The PDK used here is ASAP7 with modified .lib files: the timing, capacitance and power values were changed, while the .lef, .gds and wire RC files are unchanged. All results below are for the modified .lib, and differ from what the original PDK gives.

File: src/rtl/ara_pkg.sv
// Shared types for the inter-cluster ring slide sequencer.
package ara_pkg;

    typedef enum logic {
        RING_LEFT  = 1'b0,
        RING_RIGHT = 1'b1
    } ring_dir_e;

    typedef enum logic [1:0] {
        ST_IDLE   = 2'd0,
        ST_CONFIG = 2'd1,
        ST_RUN    = 2'd2,
        ST_DONE   = 2'd3
    } ring_ctrl_state_e;

    // Index width for n items; a single item still needs one bit.
    function automatic int unsigned idx_width(input int unsigned n);
        return (n > 1) ? unsigned'($clog2(n)) : 1;
    endfunction

    localparam int unsigned RingNrClusters = 4;
    localparam int unsigned RingHopWidth   = idx_width(RingNrClusters);
    localparam int unsigned RingBeatWidth  = 16;

    typedef struct packed {
        ring_dir_e                dir;
        logic [RingHopWidth-1:0]  hops;
        logic [RingBeatWidth-1:0] beats;
    } ring_slide_cmd_t;

endpackage

File: src/rtl/ring_slide_ctrl_if.sv
// Command, router-configuration and observed-handshake signals between the
// slide unit / ring router (master side) and the slide sequencer (slave side).
interface ring_slide_ctrl_if
    import ara_pkg::*;
#(
    parameter int unsigned HopWidth     = idx_width(RingNrClusters),
    parameter int unsigned BeatCntWidth = RingBeatWidth
);
    logic                    cmd_valid_i;
    logic                    cmd_ready_o;
    logic                    cmd_dir_i;
    logic [HopWidth-1:0]     cmd_hops_i;
    logic [BeatCntWidth-1:0] cmd_beats_i;
    logic                    abort_i;

    logic                    dir_o;
    logic                    bypass_o;
    logic                    conf_valid_o;
    logic                    run_o;

    logic                    tx_valid_i;
    logic                    tx_ready_i;
    logic                    rx_valid_i;
    logic                    rx_ready_i;

    logic                    busy_o;
    logic                    done_o;
    logic                    err_o;

    modport master (
        output cmd_valid_i, cmd_dir_i, cmd_hops_i, cmd_beats_i, abort_i,
        output tx_valid_i, tx_ready_i, rx_valid_i, rx_ready_i,
        input  cmd_ready_o, dir_o, bypass_o, conf_valid_o, run_o,
        input  busy_o, done_o, err_o
    );

    modport slave (
        input  cmd_valid_i, cmd_dir_i, cmd_hops_i, cmd_beats_i, abort_i,
        input  tx_valid_i, tx_ready_i, rx_valid_i, rx_ready_i,
        output cmd_ready_o, dir_o, bypass_o, conf_valid_o, run_o,
        output busy_o, done_o, err_o
    );

endinterface

File: src/rtl/ring_beat_counter.sv
// Saturating beat counter. reached looks one step ahead (count after this
// cycle's enable equals the limit) so the sequencer can leave RUN on the
// same edge as the final beat. overflow flags an enable while saturated.
module ring_beat_counter
    import ara_pkg::*;
#(
    parameter int unsigned Width = RingBeatWidth
) (
    input  logic             clk_i,
    input  logic             rst_i,
    input  logic             clr,
    input  logic             en,
    input  logic [Width-1:0] limit,
    output logic             reached,
    output logic             overflow
);

    localparam logic [Width-1:0] One = Width'(1);

    logic [Width-1:0] count_q;
    logic [Width-1:0] count_d;
    logic             saturated;

    assign saturated = (count_q == limit);

    // Clear has priority; a saturated counter holds its value.
    always_comb begin
        count_d = count_q;
        if (clr) begin
            count_d = '0;
        end else if (en && !saturated) begin
            count_d = count_q + One;
        end
    end

    // Count register.
    always_ff @(posedge clk_i) begin
        if (rst_i) begin
            count_q <= '0;
        end else begin
            count_q <= count_d;
        end
    end

    assign reached  = (count_d == limit);
    assign overflow = en && saturated && !clr;

endmodule

File: src/rtl/ring_slide_ctrl.sv
// Per-cluster ring slide sequencer: takes one slide command, programs the
// router direction/bypass, opens the ring and counts tx/rx beats until both
// directions have moved the requested number of beats.
//
//   state     | meaning
//   ----------+------------------------------------------------------------
//   ST_IDLE   | waiting for a command; cmd_ready_o high
//   ST_CONFIG | router config strobe out, dir/bypass already stable
//   ST_RUN    | ring open (run_o), tx/rx beats counted
//   ST_DONE   | one-cycle completion pulse, then back to idle
module ring_slide_ctrl
    import ara_pkg::*;
#(
    parameter int unsigned NrClusters   = 4,
    parameter int unsigned BeatCntWidth = 16,
    parameter int unsigned HopWidth     = idx_width(NrClusters)
) (
    input  logic                clk_i,
    input  logic                rst_i,
    input  logic [HopWidth-1:0] cluster_id_i,
    ring_slide_ctrl_if.slave    bus
);

    // One extra bit so NrClusters itself is representable for the range checks.
    localparam logic [HopWidth:0] HopLimit = (HopWidth + 1)'(NrClusters);

    ring_ctrl_state_e        state_q, state_d;
    ring_dir_e               dir_q, dir_d;
    logic                    bypass_q, bypass_d;
    logic                    conf_q, conf_d;
    logic                    done_q, done_d;
    logic                    err_q, err_d;
    logic [BeatCntWidth-1:0] beats_q, beats_d;

    logic tx_hs, rx_hs;
    logic in_run;
    logic cnt_clr;
    logic tx_reached, rx_reached;
    logic tx_ovf, rx_ovf;
    logic stray_hs;
    logic hop_err, id_err;

    assign tx_hs    = bus.tx_valid_i && bus.tx_ready_i;
    assign rx_hs    = bus.rx_valid_i && bus.rx_ready_i;
    assign in_run   = (state_q == ST_RUN);
    assign stray_hs = !in_run && (tx_hs || rx_hs);
    assign hop_err  = ({1'b0, bus.cmd_hops_i} >= HopLimit);
    assign id_err   = ({1'b0, cluster_id_i} >= HopLimit);

    ring_beat_counter #(.Width(BeatCntWidth)) u_tx_cnt (
        .clk_i    (clk_i),
        .rst_i    (rst_i),
        .clr      (cnt_clr),
        .en       (in_run && tx_hs),
        .limit    (beats_q),
        .reached  (tx_reached),
        .overflow (tx_ovf)
    );

    ring_beat_counter #(.Width(BeatCntWidth)) u_rx_cnt (
        .clk_i    (clk_i),
        .rst_i    (rst_i),
        .clr      (cnt_clr),
        .en       (in_run && rx_hs),
        .limit    (beats_q),
        .reached  (rx_reached),
        .overflow (rx_ovf)
    );

    // Next state and next values of the registered outputs.
    always_comb begin
        state_d  = state_q;
        dir_d    = dir_q;
        bypass_d = bypass_q;
        conf_d   = 1'b0;
        done_d   = 1'b0;
        beats_d  = beats_q;
        cnt_clr  = 1'b0;
        err_d    = err_q || stray_hs || tx_ovf || rx_ovf;

        unique case (state_q)
            ST_IDLE: begin
                if (bus.cmd_valid_i) begin
                    dir_d    = ring_dir_e'(bus.cmd_dir_i);
                    bypass_d = (bus.cmd_hops_i == '0);
                    beats_d  = bus.cmd_beats_i;
                    cnt_clr  = 1'b1;
                    conf_d   = 1'b1;
                    // A new command starts with a clean error flag, but faults
                    // seen on the accept edge itself still belong to it.
                    err_d    = stray_hs || hop_err || id_err;
                    state_d  = ST_CONFIG;
                end
            end
            ST_CONFIG: begin
                if (bus.abort_i) begin
                    conf_d   = 1'b1;
                    bypass_d = 1'b1;
                    state_d  = ST_IDLE;
                end else if (bypass_q || (beats_q == '0)) begin
                    done_d   = 1'b1;
                    state_d  = ST_DONE;
                end else begin
                    state_d  = ST_RUN;
                end
            end
            ST_RUN: begin
                if (bus.abort_i) begin
                    // Hand the router back in pass-through before going idle.
                    conf_d   = 1'b1;
                    bypass_d = 1'b1;
                    state_d  = ST_IDLE;
                end else if (tx_reached && rx_reached) begin
                    done_d   = 1'b1;
                    state_d  = ST_DONE;
                end
            end
            ST_DONE: begin
                state_d = ST_IDLE;
            end
            default: begin
                state_d = ST_IDLE;
            end
        endcase
    end

    // State and registered-output register.
    always_ff @(posedge clk_i) begin
        if (rst_i) begin
            state_q  <= ST_IDLE;
            dir_q    <= RING_LEFT;
            bypass_q <= 1'b1;
            conf_q   <= 1'b0;
            done_q   <= 1'b0;
            err_q    <= 1'b0;
            beats_q  <= '0;
        end else begin
            state_q  <= state_d;
            dir_q    <= dir_d;
            bypass_q <= bypass_d;
            conf_q   <= conf_d;
            done_q   <= done_d;
            err_q    <= err_d;
            beats_q  <= beats_d;
        end
    end

    assign bus.cmd_ready_o  = (state_q == ST_IDLE);
    assign bus.busy_o       = (state_q != ST_IDLE);
    assign bus.run_o        = in_run;
    assign bus.dir_o        = dir_q;
    assign bus.bypass_o     = bypass_q;
    assign bus.conf_valid_o = conf_q;
    assign bus.done_o       = done_q;
    assign bus.err_o        = err_q;

endmodule

File: src/flat_wrapper.sv
// flat-port wrapper written by rule: the top's interface ports become plain ports
module ring_slide_ctrl_flat import ara_pkg::*;
#(
    parameter int unsigned NrClusters   = 4,
    parameter int unsigned BeatCntWidth = 16,
    parameter int unsigned HopWidth     = idx_width(NrClusters)
)
  (clk_i, rst_i, cluster_id_i, bus_cmd_valid_i, bus_cmd_dir_i, bus_cmd_hops_i, bus_cmd_beats_i, bus_abort_i, bus_tx_valid_i, bus_tx_ready_i, bus_rx_valid_i, bus_rx_ready_i, bus_cmd_ready_o, bus_dir_o, bus_bypass_o, bus_conf_valid_o, bus_run_o, bus_busy_o, bus_done_o, bus_err_o);
  ring_slide_ctrl_if #(.HopWidth(HopWidth), .BeatCntWidth(BeatCntWidth)) bus_i ();
  input  logic clk_i;
  input  logic rst_i;
  input  logic [HopWidth-1:0] cluster_id_i;
  input wire logic [$bits(bus_i.cmd_valid_i)-1:0] bus_cmd_valid_i;
  input wire logic [$bits(bus_i.cmd_dir_i)-1:0] bus_cmd_dir_i;
  input wire logic [$bits(bus_i.cmd_hops_i)-1:0] bus_cmd_hops_i;
  input wire logic [$bits(bus_i.cmd_beats_i)-1:0] bus_cmd_beats_i;
  input wire logic [$bits(bus_i.abort_i)-1:0] bus_abort_i;
  input wire logic [$bits(bus_i.tx_valid_i)-1:0] bus_tx_valid_i;
  input wire logic [$bits(bus_i.tx_ready_i)-1:0] bus_tx_ready_i;
  input wire logic [$bits(bus_i.rx_valid_i)-1:0] bus_rx_valid_i;
  input wire logic [$bits(bus_i.rx_ready_i)-1:0] bus_rx_ready_i;
  output wire logic [$bits(bus_i.cmd_ready_o)-1:0] bus_cmd_ready_o;
  output wire logic [$bits(bus_i.dir_o)-1:0] bus_dir_o;
  output wire logic [$bits(bus_i.bypass_o)-1:0] bus_bypass_o;
  output wire logic [$bits(bus_i.conf_valid_o)-1:0] bus_conf_valid_o;
  output wire logic [$bits(bus_i.run_o)-1:0] bus_run_o;
  output wire logic [$bits(bus_i.busy_o)-1:0] bus_busy_o;
  output wire logic [$bits(bus_i.done_o)-1:0] bus_done_o;
  output wire logic [$bits(bus_i.err_o)-1:0] bus_err_o;
  assign bus_i.cmd_valid_i = bus_cmd_valid_i;
  assign bus_i.cmd_dir_i = bus_cmd_dir_i;
  assign bus_i.cmd_hops_i = bus_cmd_hops_i;
  assign bus_i.cmd_beats_i = bus_cmd_beats_i;
  assign bus_i.abort_i = bus_abort_i;
  assign bus_i.tx_valid_i = bus_tx_valid_i;
  assign bus_i.tx_ready_i = bus_tx_ready_i;
  assign bus_i.rx_valid_i = bus_rx_valid_i;
  assign bus_i.rx_ready_i = bus_rx_ready_i;
  assign bus_cmd_ready_o = bus_i.cmd_ready_o;
  assign bus_dir_o = bus_i.dir_o;
  assign bus_bypass_o = bus_i.bypass_o;
  assign bus_conf_valid_o = bus_i.conf_valid_o;
  assign bus_run_o = bus_i.run_o;
  assign bus_busy_o = bus_i.busy_o;
  assign bus_done_o = bus_i.done_o;
  assign bus_err_o = bus_i.err_o;
  ring_slide_ctrl #(.NrClusters(NrClusters), .BeatCntWidth(BeatCntWidth), .HopWidth(HopWidth)) u_core (.clk_i(clk_i), .rst_i(rst_i), .cluster_id_i(cluster_id_i), .bus(bus_i));
endmodule
File: config.mk
export PLATFORM = asap7
export DESIGN_NAME = ring_slide_ctrl_flat
export DESIGN_NICKNAME = d
export VERILOG_FILES = /design/src/rtl/ara_pkg.sv /design/src/rtl/ring_slide_ctrl_if.sv /design/src/rtl/ring_beat_counter.sv /design/src/rtl/ring_slide_ctrl.sv /design/src/flat_wrapper.sv
export SDC_FILE = /design/constraint.sdc
export NUM_CORES = 1
export LEC_CHECK = 0
export BUFFER_PORTS_ARGS = -buffer_cell BUFx2_ASAP7_75t_R
export CORE_MARGIN = 2
export CORE_UTILIZATION = 52
export CORNER = TC
export CTS_CLUSTER_SIZE = 40
export DETAILED_ROUTE_END_ITERATION = 12
export MAX_ROUTING_LAYER = M5
export PLACE_DENSITY = 0.73
export SLEW_MARGIN = 20
export SYNTH_ARGS = -nofsm -noshare
export SYNTH_HDL_FRONTEND = slang
export SYNTH_SLANG_ARGS = --single-unit
export TC_NLDM_LIB_FILES = /design/modified/asap7sc7p5t_AO_RVT_TT_nldm_211120.lib /design/modified/asap7sc7p5t_INVBUF_RVT_TT_nldm_220122.lib /design/modified/asap7sc7p5t_OA_RVT_TT_nldm_211120.lib /design/modified/asap7sc7p5t_SIMPLE_RVT_TT_nldm_211120.lib /design/modified/asap7sc7p5t_SEQ_RVT_TT_nldm_220123.lib
File: constraint.sdc
# times in ps, capacitances in fF
create_clock -name clk_i -period 400 [get_ports clk_i]
set_input_delay 40 -clock clk_i [delete_from_list [all_inputs] [get_ports clk_i]]
set_output_delay 40 -clock clk_i [all_outputs]
set_load 1 [all_outputs]
File: asap7_excerpts/config.mk
# Excerpt of asap7/config.mk
# The design's config.mk overrides what is set with ?=.
export DONT_USE_CELLS          = *x1p*_ASAP7* *xp*_ASAP7*
export DONT_USE_CELLS          += SDF* ICG*
export IO_PLACER_H             ?= M4
export IO_PLACER_V             ?= M5
export PLACE_DENSITY ?= 0.60
export MIN_ROUTING_LAYER       ?= M2
export MIN_CLK_ROUTING_LAYER   ?= M4
export MAX_ROUTING_LAYER       ?= M7
File: asap7_excerpts/tech.lef
# Excerpt of asap7/lef/asap7_tech_1x_201209.lef
LAYER M2
  TYPE ROUTING ;
  DIRECTION HORIZONTAL ;
  WIDTH 0.018 ;
  PITCH 0.045 0.036 ;
END M2
LAYER M3
  TYPE ROUTING ;
  DIRECTION VERTICAL ;
  PITCH 0.036 ;
  WIDTH 0.018 ;
END M3
LAYER M4
  TYPE ROUTING ;
  DIRECTION HORIZONTAL ;
  PITCH 0.048 ;
  WIDTH 0.024 ;
END M4
LAYER M5
  TYPE ROUTING ;
  DIRECTION VERTICAL ;
  PITCH 0.048 ;
  WIDTH 0.024 ;
END M5
LAYER M6
  TYPE ROUTING ;
  DIRECTION HORIZONTAL ;
  PITCH 0.064 ;
  WIDTH 0.032 ;
END M6
LAYER M7
  TYPE ROUTING ;
  DIRECTION VERTICAL ;
  PITCH 0.064 ;
  WIDTH 0.032 ;
  TYPE ROUTING ;
  DIRECTION VERTICAL ;
END M7
# Excerpt of asap7/lef/asap7sc7p5t_28_R_1x_220121a.lef
SITE asap7sc7p5t
  CLASS CORE ;
  SIZE 0.054 BY 0.270 ;
END asap7sc7p5t
File: asap7_excerpts/setRC.tcl
# Excerpt of asap7/setRC.tcl
# Resistance in kohm and capacitance in fF, per um of wire. Final timing uses extracted values instead.
set_layer_rc -layer M2 -resistance 4.62311E-02 -capacitance 1.84542E-01
set_layer_rc -layer M3 -resistance 3.63251E-02 -capacitance 1.53955E-01
set_layer_rc -layer M4 -resistance 2.03083E-02 -capacitance 1.89434E-01
set_layer_rc -layer M5 -resistance 1.93005E-02 -capacitance 1.71593E-01
set_layer_rc -layer M6 -resistance 1.18619E-02 -capacitance 1.76146E-01
set_layer_rc -layer M7 -resistance 1.25311E-02 -capacitance 1.47030E-01
set_wire_rc -signal -resistance 3.23151E-02 -capacitance 1.73323E-01
set_wire_rc -clock -resistance 5.13971E-02 -capacitance 1.44549E-01
File: asap7_excerpts/modified/cells.lib
/* Modified .lib (not the original ASAP7 values) */
/* An excerpt, not the whole library; the values are the modified ones that the flow read. Cells:
   for some kinds of gate, the type with the most instances after synthesis (run 1). It also covers
   part of the worst setup path after synthesis (run 1). Delay tables are given for some arcs of
   that path, cut to the rows and columns near its slews and loads. Where several tables fit an
   arc's edges, the slowest sets its delay; tables that set no delay on this path are left out.
   Further tables are examples, with their first few index points only. All files have the units and
   conditions of the first. Everything else is left out. */
/* /design/modified/asap7sc7p5t_AO_RVT_TT_nldm_211120.lib (modified) */
library (asap7sc7p5t_AO_RVT_TT_nldm_211120) {
  delay_model : table_lookup;
  capacitive_load_unit (1,ff);
  leakage_power_unit : "1pW";
  time_unit : "1ps";
  voltage_unit : "1V";
  nom_voltage : 0.7;
  lu_table_template (delay_template_7x7_x1) {
    variable_1 : input_net_transition;
    variable_2 : total_output_net_capacitance;
  }
  cell (AO21x1_ASAP7_75t_R) {
    area : 0.08748;
    leakage_power () {
      value : 63.0932;
    }
    pin (Y) {
      direction : output;
      function : "(A1 * A2) + (B)";
      timing () {
        related_pin : "B";
        timing_sense : positive_unate;
        timing_type : combinational;
        when : "(!A1 * A2)";
        cell_rise (delay_template_7x7_x1) {
          index_1 ("10, 20");
          index_2 ("0.72, 1.44, 2.88");
          values ( \
            "9.46391, 11.3492, 14.9191", \
            "11.2746, 13.1657, 16.7429" \
          );
        }
      }
    }
    pin (A1) {
      direction : input;
      capacitance : 0.600507;
    }
    pin (A2) {
      direction : input;
      capacitance : 0.615622;
    }
    pin (B) {
      direction : input;
      capacitance : 0.616396;
    }
  }
}
/* /design/modified/asap7sc7p5t_INVBUF_RVT_TT_nldm_220122.lib (modified) */
library (asap7sc7p5t_INVBUF_RVT_TT_nldm_211120) {
  lu_table_template (delay_template_7x7_x1) {
    variable_1 : input_net_transition;
    variable_2 : total_output_net_capacitance;
  }
  power_lut_template (power_template_7x7_x1) {
    variable_1 : input_transition_time;
    variable_2 : total_output_net_capacitance;
  }
  cell (BUFx2_ASAP7_75t_R) {
    area : 0.0729;
    leakage_power () {
      value : 73.67;
    }
    pin (Y) {
      direction : output;
      function : "A";
      internal_power () {
        related_pin : "A";
        rise_power (power_template_7x7_x1) {
          index_1 ("5, 10, 20");
          index_2 ("1.44, 2.88, 5.76");
          values ( \
            "0.203338, 0.213062, 0.221843", \
            "0.199073, 0.20799, 0.217934", \
            "0.190196, 0.195888, 0.202273" \
          );
        }
      }
    }
    pin (A) {
      direction : input;
      capacitance : 0.443452;
    }
  }
  cell (BUFx4f_ASAP7_75t_R) {
    area : 0.11664;
    pin (Y) {
      direction : output;
      function : "A";
      timing () {
        related_pin : "A";
        timing_sense : positive_unate;
        timing_type : combinational;
        cell_fall (delay_template_7x7_x1) {
          index_1 ("10, 20");
          index_2 ("2.88, 5.76, 11.52, 23.04");
          values ( \
            "11.6209, 13.3795, 16.5118, 22.3267", \
            "13.7646, 15.5645, 18.6891, 24.4757" \
          );
        }
      }
    }
    pin (A) {
      direction : input;
      capacitance : 0.833478;
    }
  }
  cell (INVx1_ASAP7_75t_R) {
    area : 0.04374;
    leakage_power () {
      value : 21.9983;
    }
    pin (Y) {
      direction : output;
      function : "!A";
      timing () {
        related_pin : "A";
        timing_sense : negative_unate;
        timing_type : combinational;
        cell_rise (delay_template_7x7_x1) {
          index_1 ("5, 10, 20");
          index_2 ("0.72, 1.44, 2.88");
          values ( \
            "3.72986, 5.31428, 8.41077", \
            "4.69765, 6.27259, 9.34897", \
            "6.26033, 8.24504, 11.4289" \
          );
        }
      }
    }
    pin (A) {
      direction : input;
      capacitance : 0.564134;
    }
  }
}
/* /design/modified/asap7sc7p5t_OA_RVT_TT_nldm_211120.lib (modified) */
library (asap7sc7p5t_OA_RVT_TT_nldm_211120) {
  lu_table_template (delay_template_7x7_x1) {
    variable_1 : input_net_transition;
    variable_2 : total_output_net_capacitance;
  }
  cell (OA211x2_ASAP7_75t_R) {
    area : 0.11664;
    leakage_power () {
      value : 60.2095;
    }
    pin (Y) {
      direction : output;
      function : "(A1 * B * C) + (A2 * B * C)";
    }
    pin (A1) {
      direction : input;
      capacitance : 0.434402;
    }
    pin (A2) {
      direction : input;
      capacitance : 0.460048;
    }
    pin (B) {
      direction : input;
      capacitance : 0.350493;
    }
    pin (C) {
      direction : input;
      capacitance : 0.359964;
    }
  }
  cell (OA21x2_ASAP7_75t_R) {
    area : 0.10206;
    pin (Y) {
      direction : output;
      function : "(A1 * B) + (A2 * B)";
      timing () {
        related_pin : "A2";
        timing_sense : positive_unate;
        timing_type : combinational;
        cell_rise (delay_template_7x7_x1) {
          index_1 ("5, 10");
          index_2 ("1.44, 2.88");
          values ( \
            "12.4981, 14.7384", \
            "13.3949, 15.6359" \
          );
        }
      }
    }
    pin (A1) {
      direction : input;
      capacitance : 0.493669;
    }
    pin (A2) {
      direction : input;
      capacitance : 0.520553;
    }
    pin (B) {
      direction : input;
      capacitance : 0.509662;
    }
  }
}
/* /design/modified/asap7sc7p5t_SIMPLE_RVT_TT_nldm_211120.lib (modified) */
library (asap7sc7p5t_SIMPLE_RVT_TT_nldm_211120) {
  lu_table_template (delay_template_7x7_x1) {
    variable_1 : input_net_transition;
    variable_2 : total_output_net_capacitance;
  }
  power_lut_template (power_template_7x7_x1) {
    variable_1 : input_transition_time;
    variable_2 : total_output_net_capacitance;
  }
  cell (AND3x1_ASAP7_75t_R) {
    area : 0.08748;
    leakage_power () {
      value : 42.3192;
    }
    pin (Y) {
      direction : output;
      function : "(A * B * C)";
      timing () {
        related_pin : "B";
        timing_sense : positive_unate;
        timing_type : combinational;
        cell_rise (delay_template_7x7_x1) {
          index_1 ("10, 20");
          index_2 ("0.72, 1.44");
          values ( \
            "20.0031, 23.1065", \
            "21.8804, 24.9661" \
          );
        }
      }
    }
    pin (A) {
      direction : input;
      capacitance : 0.436419;
    }
    pin (B) {
      direction : input;
      capacitance : 0.409231;
    }
    pin (C) {
      direction : input;
      capacitance : 0.408695;
    }
  }
  cell (NAND2x1_ASAP7_75t_R) {
    area : 0.08748;
    leakage_power () {
      value : 52.9166;
    }
    pin (Y) {
      direction : output;
      function : "(!A) + (!B)";
      timing () {
        related_pin : "A";
        timing_sense : negative_unate;
        timing_type : combinational;
        cell_rise (delay_template_7x7_x1) {
          index_1 ("5, 10");
          index_2 ("0.72, 1.44, 2.88");
          values ( \
            "8.30168, 10.673, 15.2982", \
            "9.674, 12.1232, 16.733" \
          );
        }
      }
    }
    pin (A) {
      direction : input;
      capacitance : 0.891165;
    }
    pin (B) {
      direction : input;
      capacitance : 0.891298;
    }
  }
  cell (NOR2x1_ASAP7_75t_R) {
    area : 0.08748;
    leakage_power () {
      value : 39.3901;
    }
    pin (Y) {
      direction : output;
      function : "(!A * !B)";
      timing () {
        related_pin : "A";
        timing_sense : negative_unate;
        timing_type : combinational;
        cell_rise (delay_template_7x7_x1) {
          index_1 ("5, 10");
          index_2 ("0.72, 1.44");
          values ( \
            "5.50771, 7.17269", \
            "6.40001, 8.07812" \
          );
        }
      }
    }
    pin (A) {
      direction : input;
      capacitance : 0.710966;
    }
    pin (B) {
      direction : input;
      capacitance : 0.722198;
    }
  }
  cell (OR3x1_ASAP7_75t_R) {
    area : 0.08748;
    leakage_power () {
      value : 50.3811;
    }
    pin (Y) {
      direction : output;
      function : "(A) + (B) + (C)";
    }
    pin (A) {
      direction : input;
      capacitance : 0.561934;
    }
    pin (B) {
      direction : input;
      capacitance : 0.525409;
    }
    pin (C) {
      direction : input;
      capacitance : 0.525681;
    }
  }
  cell (OR5x1_ASAP7_75t_R) {
    area : 0.11664;
    pin (Y) {
      direction : output;
      function : "(A) + (B) + (C) + (D) + (E)";
      timing () {
        related_pin : "E";
        timing_sense : positive_unate;
        timing_type : combinational;
        cell_fall (delay_template_7x7_x1) {
          index_1 ("10, 20, 40");
          index_2 ("0.72, 1.44, 2.88, 5.76");
          values ( \
            "34.8976, 38.2883, 43.7527, 52.6486", \
            "36.3111, 39.7057, 45.1656, 54.0601", \
            "38.7341, 42.1389, 47.5911, 56.4845" \
          );
        }
      }
    }
    pin (A) {
      direction : input;
      capacitance : 0.490828;
    }
    pin (B) {
      direction : input;
      capacitance : 0.446184;
    }
    pin (C) {
      direction : input;
      capacitance : 0.444606;
    }
    pin (D) {
      direction : input;
      capacitance : 0.445204;
    }
    pin (E) {
      direction : input;
      capacitance : 0.480647;
    }
  }
  cell (XNOR2x2_ASAP7_75t_R) {
    area : 0.16038;
    leakage_power () {
      value : 137.191;
    }
    pin (Y) {
      direction : output;
      function : "(A * B) + (!A * !B)";
      internal_power () {
        related_pin : "B";
        when : "!A";
        rise_power (power_template_7x7_x1) {
          index_1 ("5, 10, 20");
          index_2 ("1.44, 2.88");
          values ( \
            "0.60232, 0.611961", \
            "0.59745, 0.606691", \
            "0.590279, 0.59952" \
          );
        }
      }
    }
    pin (A) {
      direction : input;
      capacitance : 0.710038;
    }
    pin (B) {
      direction : input;
      capacitance : 0.686454;
    }
  }
  cell (XOR2x2_ASAP7_75t_R) {
    area : 0.16038;
    pin (Y) {
      direction : output;
      function : "(A * !B) + (!A * B)";
      timing () {
        related_pin : "B";
        timing_sense : negative_unate;
        timing_type : combinational;
        when : "A";
        cell_rise (delay_template_7x7_x1) {
          index_1 ("5, 10, 20, 40");
          index_2 ("1.44, 2.88");
          values ( \
            "30.2571, 33.7821", \
            "31.8757, 35.4009", \
            "35.0976, 38.6224", \
            "40.5626, 44.1486" \
          );
        }
      }
    }
    pin (A) {
      direction : input;
      capacitance : 0.672211;
    }
    pin (B) {
      direction : input;
      capacitance : 0.709583;
    }
  }
}
/* /design/modified/asap7sc7p5t_SEQ_RVT_TT_nldm_220123.lib (modified) */
library (asap7sc7p5t_SEQ_RVT_TT_nldm_220123) {
  lu_table_template (delay_template_7x7) {
    variable_1 : input_net_transition;
    variable_2 : total_output_net_capacitance;
  }
  power_lut_template (passive_power_template_7x1) {
    variable_1 : input_transition_time;
  }
  cell (DFFHQNx1_ASAP7_75t_R) {
    area : 0.2916;
    leakage_power () {
      value : 94.1922;
    }
    pin (QN) {
      direction : output;
      function : "IQN";
      timing () {
        related_pin : "CLK";
        timing_sense : non_unate;
        timing_type : rising_edge;
        cell_fall (delay_template_7x7) {
          index_1 ("5, 10, 20");
          index_2 ("0.72, 1.44, 2.88");
          values ( \
            "30.8696, 34.4278, 40.0825", \
            "32.052, 35.6092, 41.2645", \
            "34.2766, 37.8348, 43.4889" \
          );
        }
      }
    }
    pin (CLK) {
      direction : input;
      capacitance : 0.375041;
      internal_power () {
        when : "(!D * !QN)";
        fall_power (passive_power_template_7x1) {
          index_1 ("5, 10, 20");
          values ( \
            "0.591052, 0.587517, 0.581441" \
          );
        }
      }
    }
    pin (D) {
      direction : input;
      capacitance : 0.441469;
    }
    ff (IQN,IQNN) {
      clocked_on : "CLK";
      next_state : "!D";
    }
  }
}
# results with the modified .lib
; After elaboration in Yosys (flattened, before gate mapping)
; Cells that the tools add are included.
; Widths: inputs -> output; s select.
[word_totals]
register_bits = 55
latch_bits = 0
mem_bits_rw = 0
rom_bits = 0
in_bits = 29
out_inout_bits = 8
mem_count = 0
[op_classes]
add_sub_neg = 2
mul = 0
div_mod_pow = 0
order_cmp = 0
eq_ne = 10
shift = 0
muxes = 24
n_bitwise = 0
n_reduce_logical = 30
[ops]
columns = operator, count
row1 = $eq 16x16->1, 4
row2 = $mux 16, 4
row3 = $add 16x1->16 const B, 2
row4 = $logic_not 16->1, 1
row5 = $logic_and 1x1->1, 12
row6 = $mux 1, 12
row7 = $mux 2, 4
row8 = $pmux 2 s4, 1
row9 = $pmux 1 s2, 3
row10 = $logic_or 1x1->1, 5
row11 = $eq 2x2->1 const B, 2
row12 = $logic_not 1->1, 4
row13 = $logic_not 2->1, 2
row14 = $reduce_and 2->1, 2
row15 = $reduce_bool 2->1, 2
row16 = $ne 3x3->1 const B, 1
row17 = $reduce_and 3->1, 1
row18 = $eq 2x1->1 const B, 1
row19 = $ne 2x1->1 const B, 1
row20 = $ne 2x2->1 const B, 1
row21 = $reduce_or 2->1, 1

; Depth between registers and ports, before layout
; Gate-level depths: netlist (run 1).
[logic_depth]
word_depth = 10
mapped_depth = 13
ltp_nobuf = 12

; Hierarchy
; A second synthesis (run 1) with hierarchy kept.
[unflattened]
hier_cells = 562
area_unflattened_um2 = 68.526
[by_module_without_submodules]
columns = module, n_inst, cells_per_inst, area_per_inst_um2, seq_area_each_um2
row1 = ring_beat_counter, 2, 207, 25.121, 4.666
row2 = ring_slide_ctrl, 1, 148, 18.283, 6.707

; Worst setup path after synthesis (run 1)
; Ideal clock, no wire load.
[synth_timing]
kind = flip-flop to flip-flop
start = register u_core.u_tx_cnt.count_q[3]
end = register u_core.done_q, in the netlist u_core.bus.done_o
setup_time_ps = 7.5
arrival_ps = 353.6
required_ps = 392.5
setup_slack_ps = 38.9
path_stages_with_launch = 13
path_cell_list = DFFHQNx1 > BUFx4f > OR5x1 > OR5x1 > OR3x1 > OR5x1 > OR3x1 > XOR2x2 > AND4x1 > AO21x1 > AND4x1 > AND3x1 > OA21x2
[synth_via]
elab_chain_cells = 10
word_cells_on_any_way = 11
classes_between = add/sub: 1 / eq/ne: 2 / mux: 5 / reduce/logical: 3
[synth_lines]
columns = element, line
row1 = from (decl), ring_beat_counter.sv:20  ; logic [Width-1:0] count_q;
row2 = from (signal assigned), ring_beat_counter.sv:41  ; count_q <= count_d;
row3 = branches (longest 3 deep; another with $add 16x1->16), n/a
row4 = $mux 16 *, ring_beat_counter.sv:31  ; end else if (en && !saturated) begin
row5 = $mux 16 *, ring_beat_counter.sv:29  ; if (clr) begin
row6 = $eq 16x16->1 *, ring_beat_counter.sv:45  ; assign reached = (count_d == limit);
row7 = $logic_and 1x1->1 *, ring_slide_ctrl.sv:113  ; end else if (tx_reached && rx_reached) begin
row8 = $mux 1 *, ring_slide_ctrl.sv:113
row9 = $mux 1 *, ring_slide_ctrl.sv:108  ; if (bus.abort_i) begin
row10 = $pmux 1 s2 *, ring_slide_ctrl.sv:81  ; unique case (state_q)
row11 = to (signal assigned), ring_slide_ctrl.sv:142  ; done_q <= done_d;
row12 = to (decl), ring_slide_ctrl.sv:31  ; logic done_q, done_d;
; Every way passes the cells marked *.
; A chain may end at the register's enable or synchronous reset.

; Worst setup path in the final report (run 1)
[layout_timing]
start = register u_core.u_rx_cnt.count_q[2]
end = register u_core.done_q, in the netlist u_core.bus.done_o
[layout_via]
elab_chain_cells = 10
word_cells_on_any_way = 11
classes_between = add/sub: 1 / eq/ne: 2 / mux: 5 / reduce/logical: 3
[layout_lines]
columns = element, line
row1 = from (decl), ring_beat_counter.sv:20
row2 = from (signal assigned), ring_beat_counter.sv:41
row3 = branches (longest 3 deep; another with $add 16x1->16), n/a
row4 = $mux 16 *, ring_beat_counter.sv:31
row5 = $mux 16 *, ring_beat_counter.sv:29
row6 = $eq 16x16->1 *, ring_beat_counter.sv:45
row7 = $logic_and 1x1->1 *, ring_slide_ctrl.sv:113
row8 = $mux 1 *, ring_slide_ctrl.sv:113
row9 = $mux 1 *, ring_slide_ctrl.sv:108
row10 = $pmux 1 s2 *, ring_slide_ctrl.sv:81
; Marks and branches as above.

; Use of the excerpt's cells after synthesis (run 1)
[synth_cells_by_type]
columns = cell, count, area_um2
row1 = BUFx2, 62, 4.520
row2 = DFFHQNx1, 55, 16.038
row3 = XNOR2x2, 33, 5.293
row4 = INVx1, 33, 1.443
row5 = AND3x1, 30, 2.624
row6 = OA211x2, 27, 3.149
row7 = XOR2x2, 25, 4.010
row8 = OR3x1, 24, 2.100
row9 = NAND2x1, 23, 2.012
row10 = NOR2x1, 16, 1.400
row11 = OA21x2, 15, 1.531
row12 = AO21x1, 15, 1.312
row13 = OR5x1, 10, 1.166
row14 = BUFx4f, 1, 0.117
row15 = types not in the excerpt (18), 120, 13.312
row16 = total, 489, 60.026

; Worst setup path after synthesis (run 1), arc by arc
; Ideal clock, no wire load.
[synth_launch]
kind = flip-flop to flip-flop
launch_clock_arrival_ps = 0.0
[synth_arcs]
columns = cell, arc, edges, in_slew_ps, fanout, load_fF, arc_delay_ps
row1 = DFFHQNx1, CLK -> QN, rise -> fall, 0.0, 1, 0.83, 30.2
row2 = BUFx4f, A -> Y, fall -> fall, 13.4, 9, 6.23, 14.4
row3 = OR5x1, C -> Y, fall -> fall, 9.1, 6, 3.15, 42.6
row4 = OR5x1, E -> Y, fall -> fall, 25.0, 5, 3.30, 47.1
row5 = OR3x1, C -> Y, fall -> fall, 25.7, 3, 1.85, 28.1
row6 = OR5x1, E -> Y, fall -> fall, 14.8, 2, 1.37, 38.6
row7 = OR3x1, C -> Y, fall -> fall, 15.9, 3, 1.50, 25.6
row8 = XOR2x2, B -> Y, fall -> rise, 13.0, 3, 1.68, 33.4
row9 = AND4x1, D -> Y, rise -> rise, 12.8, 1, 0.61, 25.1
row10 = AO21x1, B -> Y, rise -> rise, 11.4, 1, 0.42, 8.9
row11 = AND4x1, D -> Y, rise -> rise, 5.4, 2, 1.30, 27.4
row12 = AND3x1, B -> Y, rise -> rise, 16.3, 1, 0.52, 20.3
row13 = OA21x2, A2 -> Y, rise -> rise, 9.3, 1, 0.44, 11.7
[synth_path_end]
arrival_ps = 353.6
required_ps = 392.5
setup_slack_ps = 38.9

# results with the modified .lib
==> results of run 1 <==
-- layout make-up --
| cell class | instances | area (µm²) |
|---|---|---|
| Clock buffer | 5 | 0.510 |
| Inverter | 33 | 1.44 |
| Clock inverter | 3 | 0.262 |
| Sequential cell | 55 | 16.0 |
| Tap cell | 78 | 2.27 |
| Timing Repair Buffer | 53 | 4.20 |
| Fill cell | 610 | 50.0 |
| Multi-Input combinational cell | 337 | 37.8 |
-- routing by layer --
metal  GRT usage  up-vias
M3         0.144      271
M2         0.169     2303
M7             -        -
M1             -     1677
M4        0.0222       22
M5        0.0175        0
M6             -        0
-- worst paths after layout --
check                             startpoint                   to  slack (ps)  cells after the start
setup / recovery  u_core.u_rx_cnt.count_q[2]    u_core.bus.done_o          22                     11
hold / removal                         rst_i    u_core.state_q[0]          16                      2
setup reg to reg  u_core.u_rx_cnt.count_q[2]    u_core.bus.done_o          22                     11
hold reg to reg          u_core.bus.bypass_o  u_core.bus.bypass_o          42                      2
-- critical path, delay by kind of cell, from the launching register on --
family | cells | cell delay, ps
and+or+nand+nor | 8 | 264
AOI/OAI and AO/OA | 2 | 22
DFF | 1 | 45
xor gates and xnor gates | 1 | 37
-- sequential cells by signal (all words and copies together), names as in the netlist --
signal	cells
u_core.state_q	2
u_core.bus.conf_valid_o	1
u_core.u_rx_cnt.count_q	16
u_core.bus.done_o	1
u_core.bus.bypass_o	1
u_core.u_tx_cnt.count_q	16
u_core.bus.dir_o	1
u_core.beats_q	16
u_core.bus.err_o	1
-- metrics by stage --
step | std cells | utilization | setup WS [ps]
after floorplan | 489 | - | 38.9
after global placement | 556 | 0.549 | 28.3
after detailed placement | 556 | 0.549 | 26.8
after CTS | 564 | 0.556 | 25.2
after global routing | 564 | 0.556 | 15.3
final | 564 | 0.556 | 22.1
-- synthesized netlist by cell type --
cell type / instances / area (µm²)
AND2x2_ASAP7_75t_R: 17 / 1.49
AND3x1_ASAP7_75t_R: 30 / 2.62
AND4x1_ASAP7_75t_R: 15 / 1.53
AND5x1_ASAP7_75t_R: 9 / 1.05
AO21x1_ASAP7_75t_R: 15 / 1.31
AO221x1_ASAP7_75t_R: 1 / 0.146
AO222x2_ASAP7_75t_R: 1 / 0.175
AO22x1_ASAP7_75t_R: 4 / 0.525
AO33x2_ASAP7_75t_R: 1 / 0.146
AOI211x1_ASAP7_75t_R: 3 / 0.525
AOI21x1_ASAP7_75t_R: 7 / 0.816
BUFx2_ASAP7_75t_R: 62 / 4.52
BUFx3_ASAP7_75t_R: 1 / 0.0875
BUFx4f_ASAP7_75t_R: 1 / 0.117
DFFHQNx1_ASAP7_75t_R: 55 / 16.0
INVx1_ASAP7_75t_R: 33 / 1.44
NAND2x1_ASAP7_75t_R: 23 / 2.01
NAND3x1_ASAP7_75t_R: 3 / 0.481
NOR2x1_ASAP7_75t_R: 16 / 1.40
NOR3x1_ASAP7_75t_R: 5 / 0.802
OA211x2_ASAP7_75t_R: 27 / 3.15
OA21x2_ASAP7_75t_R: 15 / 1.53
OA222x2_ASAP7_75t_R: 1 / 0.175
OA33x2_ASAP7_75t_R: 1 / 0.146
OAI21x1_ASAP7_75t_R: 16 / 1.87
OR2x2_ASAP7_75t_R: 20 / 1.75
OR3x1_ASAP7_75t_R: 24 / 2.10
OR4x1_ASAP7_75t_R: 14 / 1.43
OR5x1_ASAP7_75t_R: 10 / 1.17
XNOR2x1_ASAP7_75t_R: 1 / 0.175
XNOR2x2_ASAP7_75t_R: 33 / 5.29
XOR2x2_ASAP7_75t_R: 25 / 4.01
-- power groups by stage --
| stage | Combinational [W] | Clock, W | Sequential [W] |
|---|---|---|---|
| after global placement | 0.000121 | 0 | 0.000191 |
| final | 0.000122 | 0.0000810 | 0.000185 |
| after global routing | 0.000126 | 0.0000878 | 0.000185 |
| after detailed placement | 0.000121 | 0 | 0.000191 |
| after floorplan | 0.000111 | 0 | 0.000188 |
| after CTS | 0.000122 | 0.0000825 | 0.000185 |
-- cell families after synthesis --
logic type / share of synthesized area
buffers and inverters: 0.103
XOR/XNOR: 0.158
flip-flops: 0.267
AND/OR/NAND/NOR: 0.297
AO/OA/AOI/OAI: 0.175
==> metrics.md, run 1 <==
| Metric | Value |
|---|---|
| Number of standard cells after synthesis | `a little under 500` |
| Placed instance area | `around 60 µm²` |
| Top-level I/O count | `37` |
| Floorplan die area | `between 200 and 250 µm²` |
| Final wirelength | `about 1300 µm` |
| CP cell instances | `OR5x1 > OR3x1 > OR4x1 > OR3x1 > OR5x1 > XOR2x2 > AND4x1 > AO21x1 > AND4x1 > AND3x1 > OA21x2` |
| Vias in the first global route | `slightly below 4000` |
| Synth-to-Final Area Change | `4.20%` |
| Switching Power | `just under 0.0001 W` |
| Die X | `about 15 µm` |
| Worst slew margin relative to its limit | `0.707` |
| Sequential Power Share | `0.477` |
| Max-cap check violation count | `0` |
| Clock tree from TritonCTS | `built` |
| Critical Path Sink Type | `flop` |
| Number of diodes | `0` |
| Vias per cell | `about 7.6` |
| Setup repair after global routing missed its margin | `false` |
| Detailed-routed wire length on M3 | `about 620 µm` |
| Setup TNS | `0 ps` |
| Number of hold-repair buffers added at the cts stage | `0` |
| HPWL reported at the end of detailed placement | `approximately 970 µm` |
| Count of final setup violators | `0` |
| Pleak | `~27 nW` |
| Netlist area before placement | `around 60 µm²` |
| Residual DRC count | `0` |
| Remaining global-route overflow | `0` |
| # resized after CTS | `0` |
| Sum of routed wire segments on M2 | `slightly below 500 µm` |
| Routed M4 length | `~140 µm` |
| Internal power contribution | `~0.00029 W` |
| CP max stage cell | `OR5x1_ASAP7_75t_R` |
| Port Buffer Count | `34` |
| DRT antenna net count | `0` |
| Share of total power in the clock network | `0.209` |
| Final Skew | `around 2.9 ps` |
| Overall track demand over capacity in global routing | `0.0945` |
| Worst hold path type | `in2reg` |
| Vias | `4273` |
| Share of power burned in combinational logic | `0.314` |
| Pre-Repair DR Iteration Count | `4` |
| Commonest non-fill, non-tap cell in the layout | `DFFHQNx1_ASAP7_75t_R` |
| Total number of H-tree levels | `2` |
| Floorplan die height | `14.7 µm` |
| Worst Max-Slew Pin Slew | `between 90 and 100 ps` |
| Result of the run | `finished, final reports clean` |
| Fin. max-slew vios | `0` |
| Crit path time final | `roughly 380 ps` |
| Clock-pin slew on the worst setup and hold paths | `17 ps` |
| Pin count of the biggest net entering global routing | `28` |
| Clock Tree Root | `BUFx4_ASAP7_75t_R` |
| Number of buffers on the longest clock path | `2` |
| Num Clock Sinks | `55` |
| Final worst hold slack | `16.2 ps` |
| Total clock buffers created by CTS | `5` |
| Mapped Nets | `~520` |
| Drt first-iter violations | `164` |
| Netlist cell types | `32` |
| Period utilisation layout | `0.945` |
| Total power | `between 0.0003 and 0.0004 W` |
| Switching power share of the total | `0.256` |
| Highest cell delay on the worst timing path | `around 47 ps` |
| Ratio of cells with drive above 1 in the final layout | `0.416` |
| Top fanout value on the critical path | `6` |
| Area of all placed cells without fillers | `between 60 and 70 µm²` |
| Power Dens Cells | `approximately 6200 mW/mm²` |
| Number of register bits inferred by synthesis | `between 50 and 60` |
| Hold violation count in the final report | `0` |
| Kind of start point of the critical path | `flop` |
| Max Fclk | `around 2600 MHz` |
| Total core area | `about 110 µm²` |
| Post-CTS Setup Repair Bufs | `0` |
| WL per Instance | `approximately 2.3 µm` |
| Highest-count cells in the layout ignoring fill and taps | `55 x DFFHQNx1_ASAP7_75t_R, 34 x BUFx2_ASAP7_75t_R, 33 x INVx1_ASAP7_75t_R, 33 x XNOR2x2_ASAP7_75t_R, 30 x AND3x1_ASAP7_75t_R` |
| Worst ir drop on vdd | `approximately 2.4 mV` |
| Row cnt | `39` |
| Initial standard-cell utilization of the core | `0.533` |
| Fin nets | `approximately 510` |
| Wire length of the first global-routing pass | `roughly 2000 µm` |
| Top Metal Used | `M5` |
| Type of the worst setup path | `reg2reg` |
| Clock latency on the worst-skew pair | `approximately 36 ps` |
| Endpoint required time on the critical path | `between 400 and 500 ps` |
| Data arrival at the endpoint of the critical path | `slightly above 400 ps` |
| Avg Synthesized Cell Area | `about 0.12 µm²` |
| Placer's final routability congestion estimate | `0.665` |
| Total number of yosys warnings | `1` |
| Post-synthesis sequential area ratio | `0.267` |
Note: power is estimated with default switching activity, not from simulation.
==> inputs of run 2 (changes only) <==
BUFFER_PORTS_ARGS = unset   (was -buffer_cell BUFx2_ASAP7_75t_R)
DONT_BUFFER_PORTS = 1   (was unset)
PLACE_DENSITY = 0.7   (was 0.73)
# results with the modified .lib
==> metrics.md, run 2 (synthesis results as in run 1) <==
| Metric | Value |
|---|---|
| Total number of H-tree levels | `2 (unchanged)` |
| Filler-free cell count of the finished design | `532 (-5.7%)` |
| Total clock buffers created by CTS | `5 (unchanged)` |
| Final wirelength | `1270 µm (-0.63%)` |
| Floorplan die height | `14.7 µm (unchanged)` |
| Crit path time final | `375 ps (-2.89 ps)` |
| Endpoint required time on the critical path | `429 ps (about the same)` |
| Number of diodes | `0 (unchanged)` |
| Commonest non-fill, non-tap cell in the layout | `DFFHQNx1_ASAP7_75t_R` |
| Highest cell delay on the worst timing path | `48 ps (about the same)` |
| Fin nets | `482 (-6.2%)` |
| WL per Instance | `2.39 µm (+5.4%)` |
| Highest-count cells in the layout ignoring fill and taps | `55 x DFFHQNx1_ASAP7_75t_R, 33 x INVx1_ASAP7_75t_R, 33 x XNOR2x2_ASAP7_75t_R` |
| Max Fclk | `2670 MHz (+0.77%)` |
| Kind of start point of the critical path | `flop` |
| Count of final setup violators | `0 (unchanged)` |
| Wire length of the first global-routing pass | `1970 µm (-2.1%)` |
| Critical Path Sink Type | `flop` |
| Remaining global-route overflow | `0 (unchanged)` |
| Clock latency on the worst-skew pair | `36 ps (about the same)` |
| CP max stage cell | `OR5x1_ASAP7_75t_R` |
| Worst slew margin relative to its limit | `0.688 (-0.0185)` |
| Fin. max-slew vios | `0 (unchanged)` |
| HPWL reported at the end of detailed placement | `959 µm (-0.92%)` |
| Clock Tree Root | `BUFx4_ASAP7_75t_R` |
| Result of the run | `finished, final reports clean` |
| Startpoint of the most critical setup path | `u_core.u_rx_cnt.count_q[3]` |
| Count of placed standard cells including taps | `523 (-5.9%)` |
| Top-level I/O count | `37 (unchanged)` |
| Residual DRC count | `0 (unchanged)` |
| Launch instance of the worst register-to-register path | `u_core.u_rx_cnt.count_q[3]` |
| DRT antenna net count | `0 (unchanged)` |
| Row cnt | `39 (unchanged)` |
| Number of buffers on the longest clock path | `2 (unchanged)` |
| CP cell instances | `OR5x1 > OR3x1 > OR4x1 > OR3x1 > OR5x1 > XOR2x2 > AND4x1 > AO21x1 > AND4x1 > AND3x1 > OA21x2` |
| Number of hold-repair buffers added at the cts stage | `1 (+1)` |
| Period utilisation layout | `0.938 (-0.00722)` |
| Vias | `4159 (-2.7%)` |
| Overall track demand over capacity in global routing | `0.0914 (-0.00314)` |
| Initial standard-cell utilization of the core | `0.533 (unchanged)` |
| Num Clock Sinks | `55 (unchanged)` |
| Top fanout value on the critical path | `4 (-2)` |
| Final Skew | `3.67 ps (+0.808 ps)` |
| Type of the worst setup path | `reg2reg` |
| Worst Max-Slew Pin Slew | `99.8 ps (+5.92 ps)` |
| Pleak | `25.6 nW (-3.8%)` |
| Vias per cell | `7.82 (+3.2%)` |
| Setup TNS | `0 ps (unchanged)` |
| Die X | `14.7 µm (unchanged)` |
| Synth-to-Final Area Change | `0.923%` |
| Worst ir drop on vdd | `2.12 mV (-11%)` |
| Clock tree from TritonCTS | `built` |
| Post-CTS Setup Repair Bufs | `0 (unchanged)` |
| Pin count of the biggest net entering global routing | `55 (+96%)` |
| Worst hold path type | `in2reg` |
| Max-cap check violation count | `0 (unchanged)` |
| Total core area | `113 µm² (unchanged)` |
| # resized after CTS | `0 (unchanged)` |
| Setup repair after global routing missed its margin | `false` |
| Placer's final routability congestion estimate | `0.637 (-4.2%)` |
| Port Buffer Count | `0 (-100%)` |
| Clock-pin slew on the worst setup and hold paths | `19 ps (+2 ps)` |
| Power Dens Cells | `6340 mW/mm² (+2.2%)` |
| Top flop regs | `u_core.beats_q (16), u_core.u_rx_cnt.count_q (16), u_core.u_tx_cnt.count_q (16)` |
| Floorplan die area | `217 µm² (unchanged)` |
| Vias in the first global route | `3841 (-1.5%)` |
| Data arrival at the endpoint of the critical path | `404 ps (-2 ps)` |
| Ratio of cells with drive above 1 in the final layout | `0.374 (-0.0412)` |
| Hold path startpoint | `rst_i` |
| Drt first-iter violations | `79 (-52%)` |
| Hold violation count in the final report | `0 (unchanged)` |
| Pre-Repair DR Iteration Count | `3 (-1)` |
[run 2: cell count changes in the layout (fill, tap and decap cells not counted), sizes merged]
cell,change
BUF,-32
CKINVDC,+1
INV,-1
[run 2: worst paths after layout]
check	cells past startpoint	to	slack (ps)
setup / recovery	11	u_core.bus.done_o	25
hold / removal	2	u_core.state_q[1]	5
setup reg to reg	11	u_core.bus.done_o	25
hold reg to reg	2	u_core.bus.bypass_o	41
[run 2: metal layers]
layer,wire (µm),global-route usage,up-vias,share of wire
M1,-,-,1612,-
M4,146,0.0251,19,0.12
M3,606,0.142,240,0.48
M2,491,0.158,2288,0.39
M7,0,-,-,0
M5,25,0.0145,0,0.020
M6,0,-,0,0
[run 2: final cells by class]
type                       instances  area, µm²
multi-input combinational        337       37.8
timing repair buffer              21       1.94
inverter                          33       1.44
sequential                        55       16.0
fill                             603       52.0
clock inverter                     3      0.554
tap                               78       2.27
clock buffer                       5      0.510
[run 2: power by group]
part,internal [W],switching (W)
clock network,0.0000330,0.0000523
logic,0.0000746,0.0000396
registers,0.000177,0.00000796
total,0.000284,0.0000998
[run 2: critical path: cells and delay by family, from the launching register on]
family           cells  cell delay [ps]
flip-flops           1               45
AND/OR/NAND/NOR      8              263
AO/OA/AOI/OAI        2               22
XOR/XNOR             1               37
[run 2: metrics by stage]
step	hold WS, ps	worst slack, ps	total power (W)	area (µm²)	util
2_1_floorplan	40.0	38.9	0.000299	60.0	-
3_3_place_gp	37.0	28.0	0.000303	59.4	0.528
3_5_place_dp	37.7	26.6	0.000304	59.4	0.528
4_1_cts	5.57	24.8	0.000386	60.6	0.538
5_1_grt	4.07	14.8	0.000394	60.6	0.538
6_report	5.43	24.9	0.000384	60.6	0.538
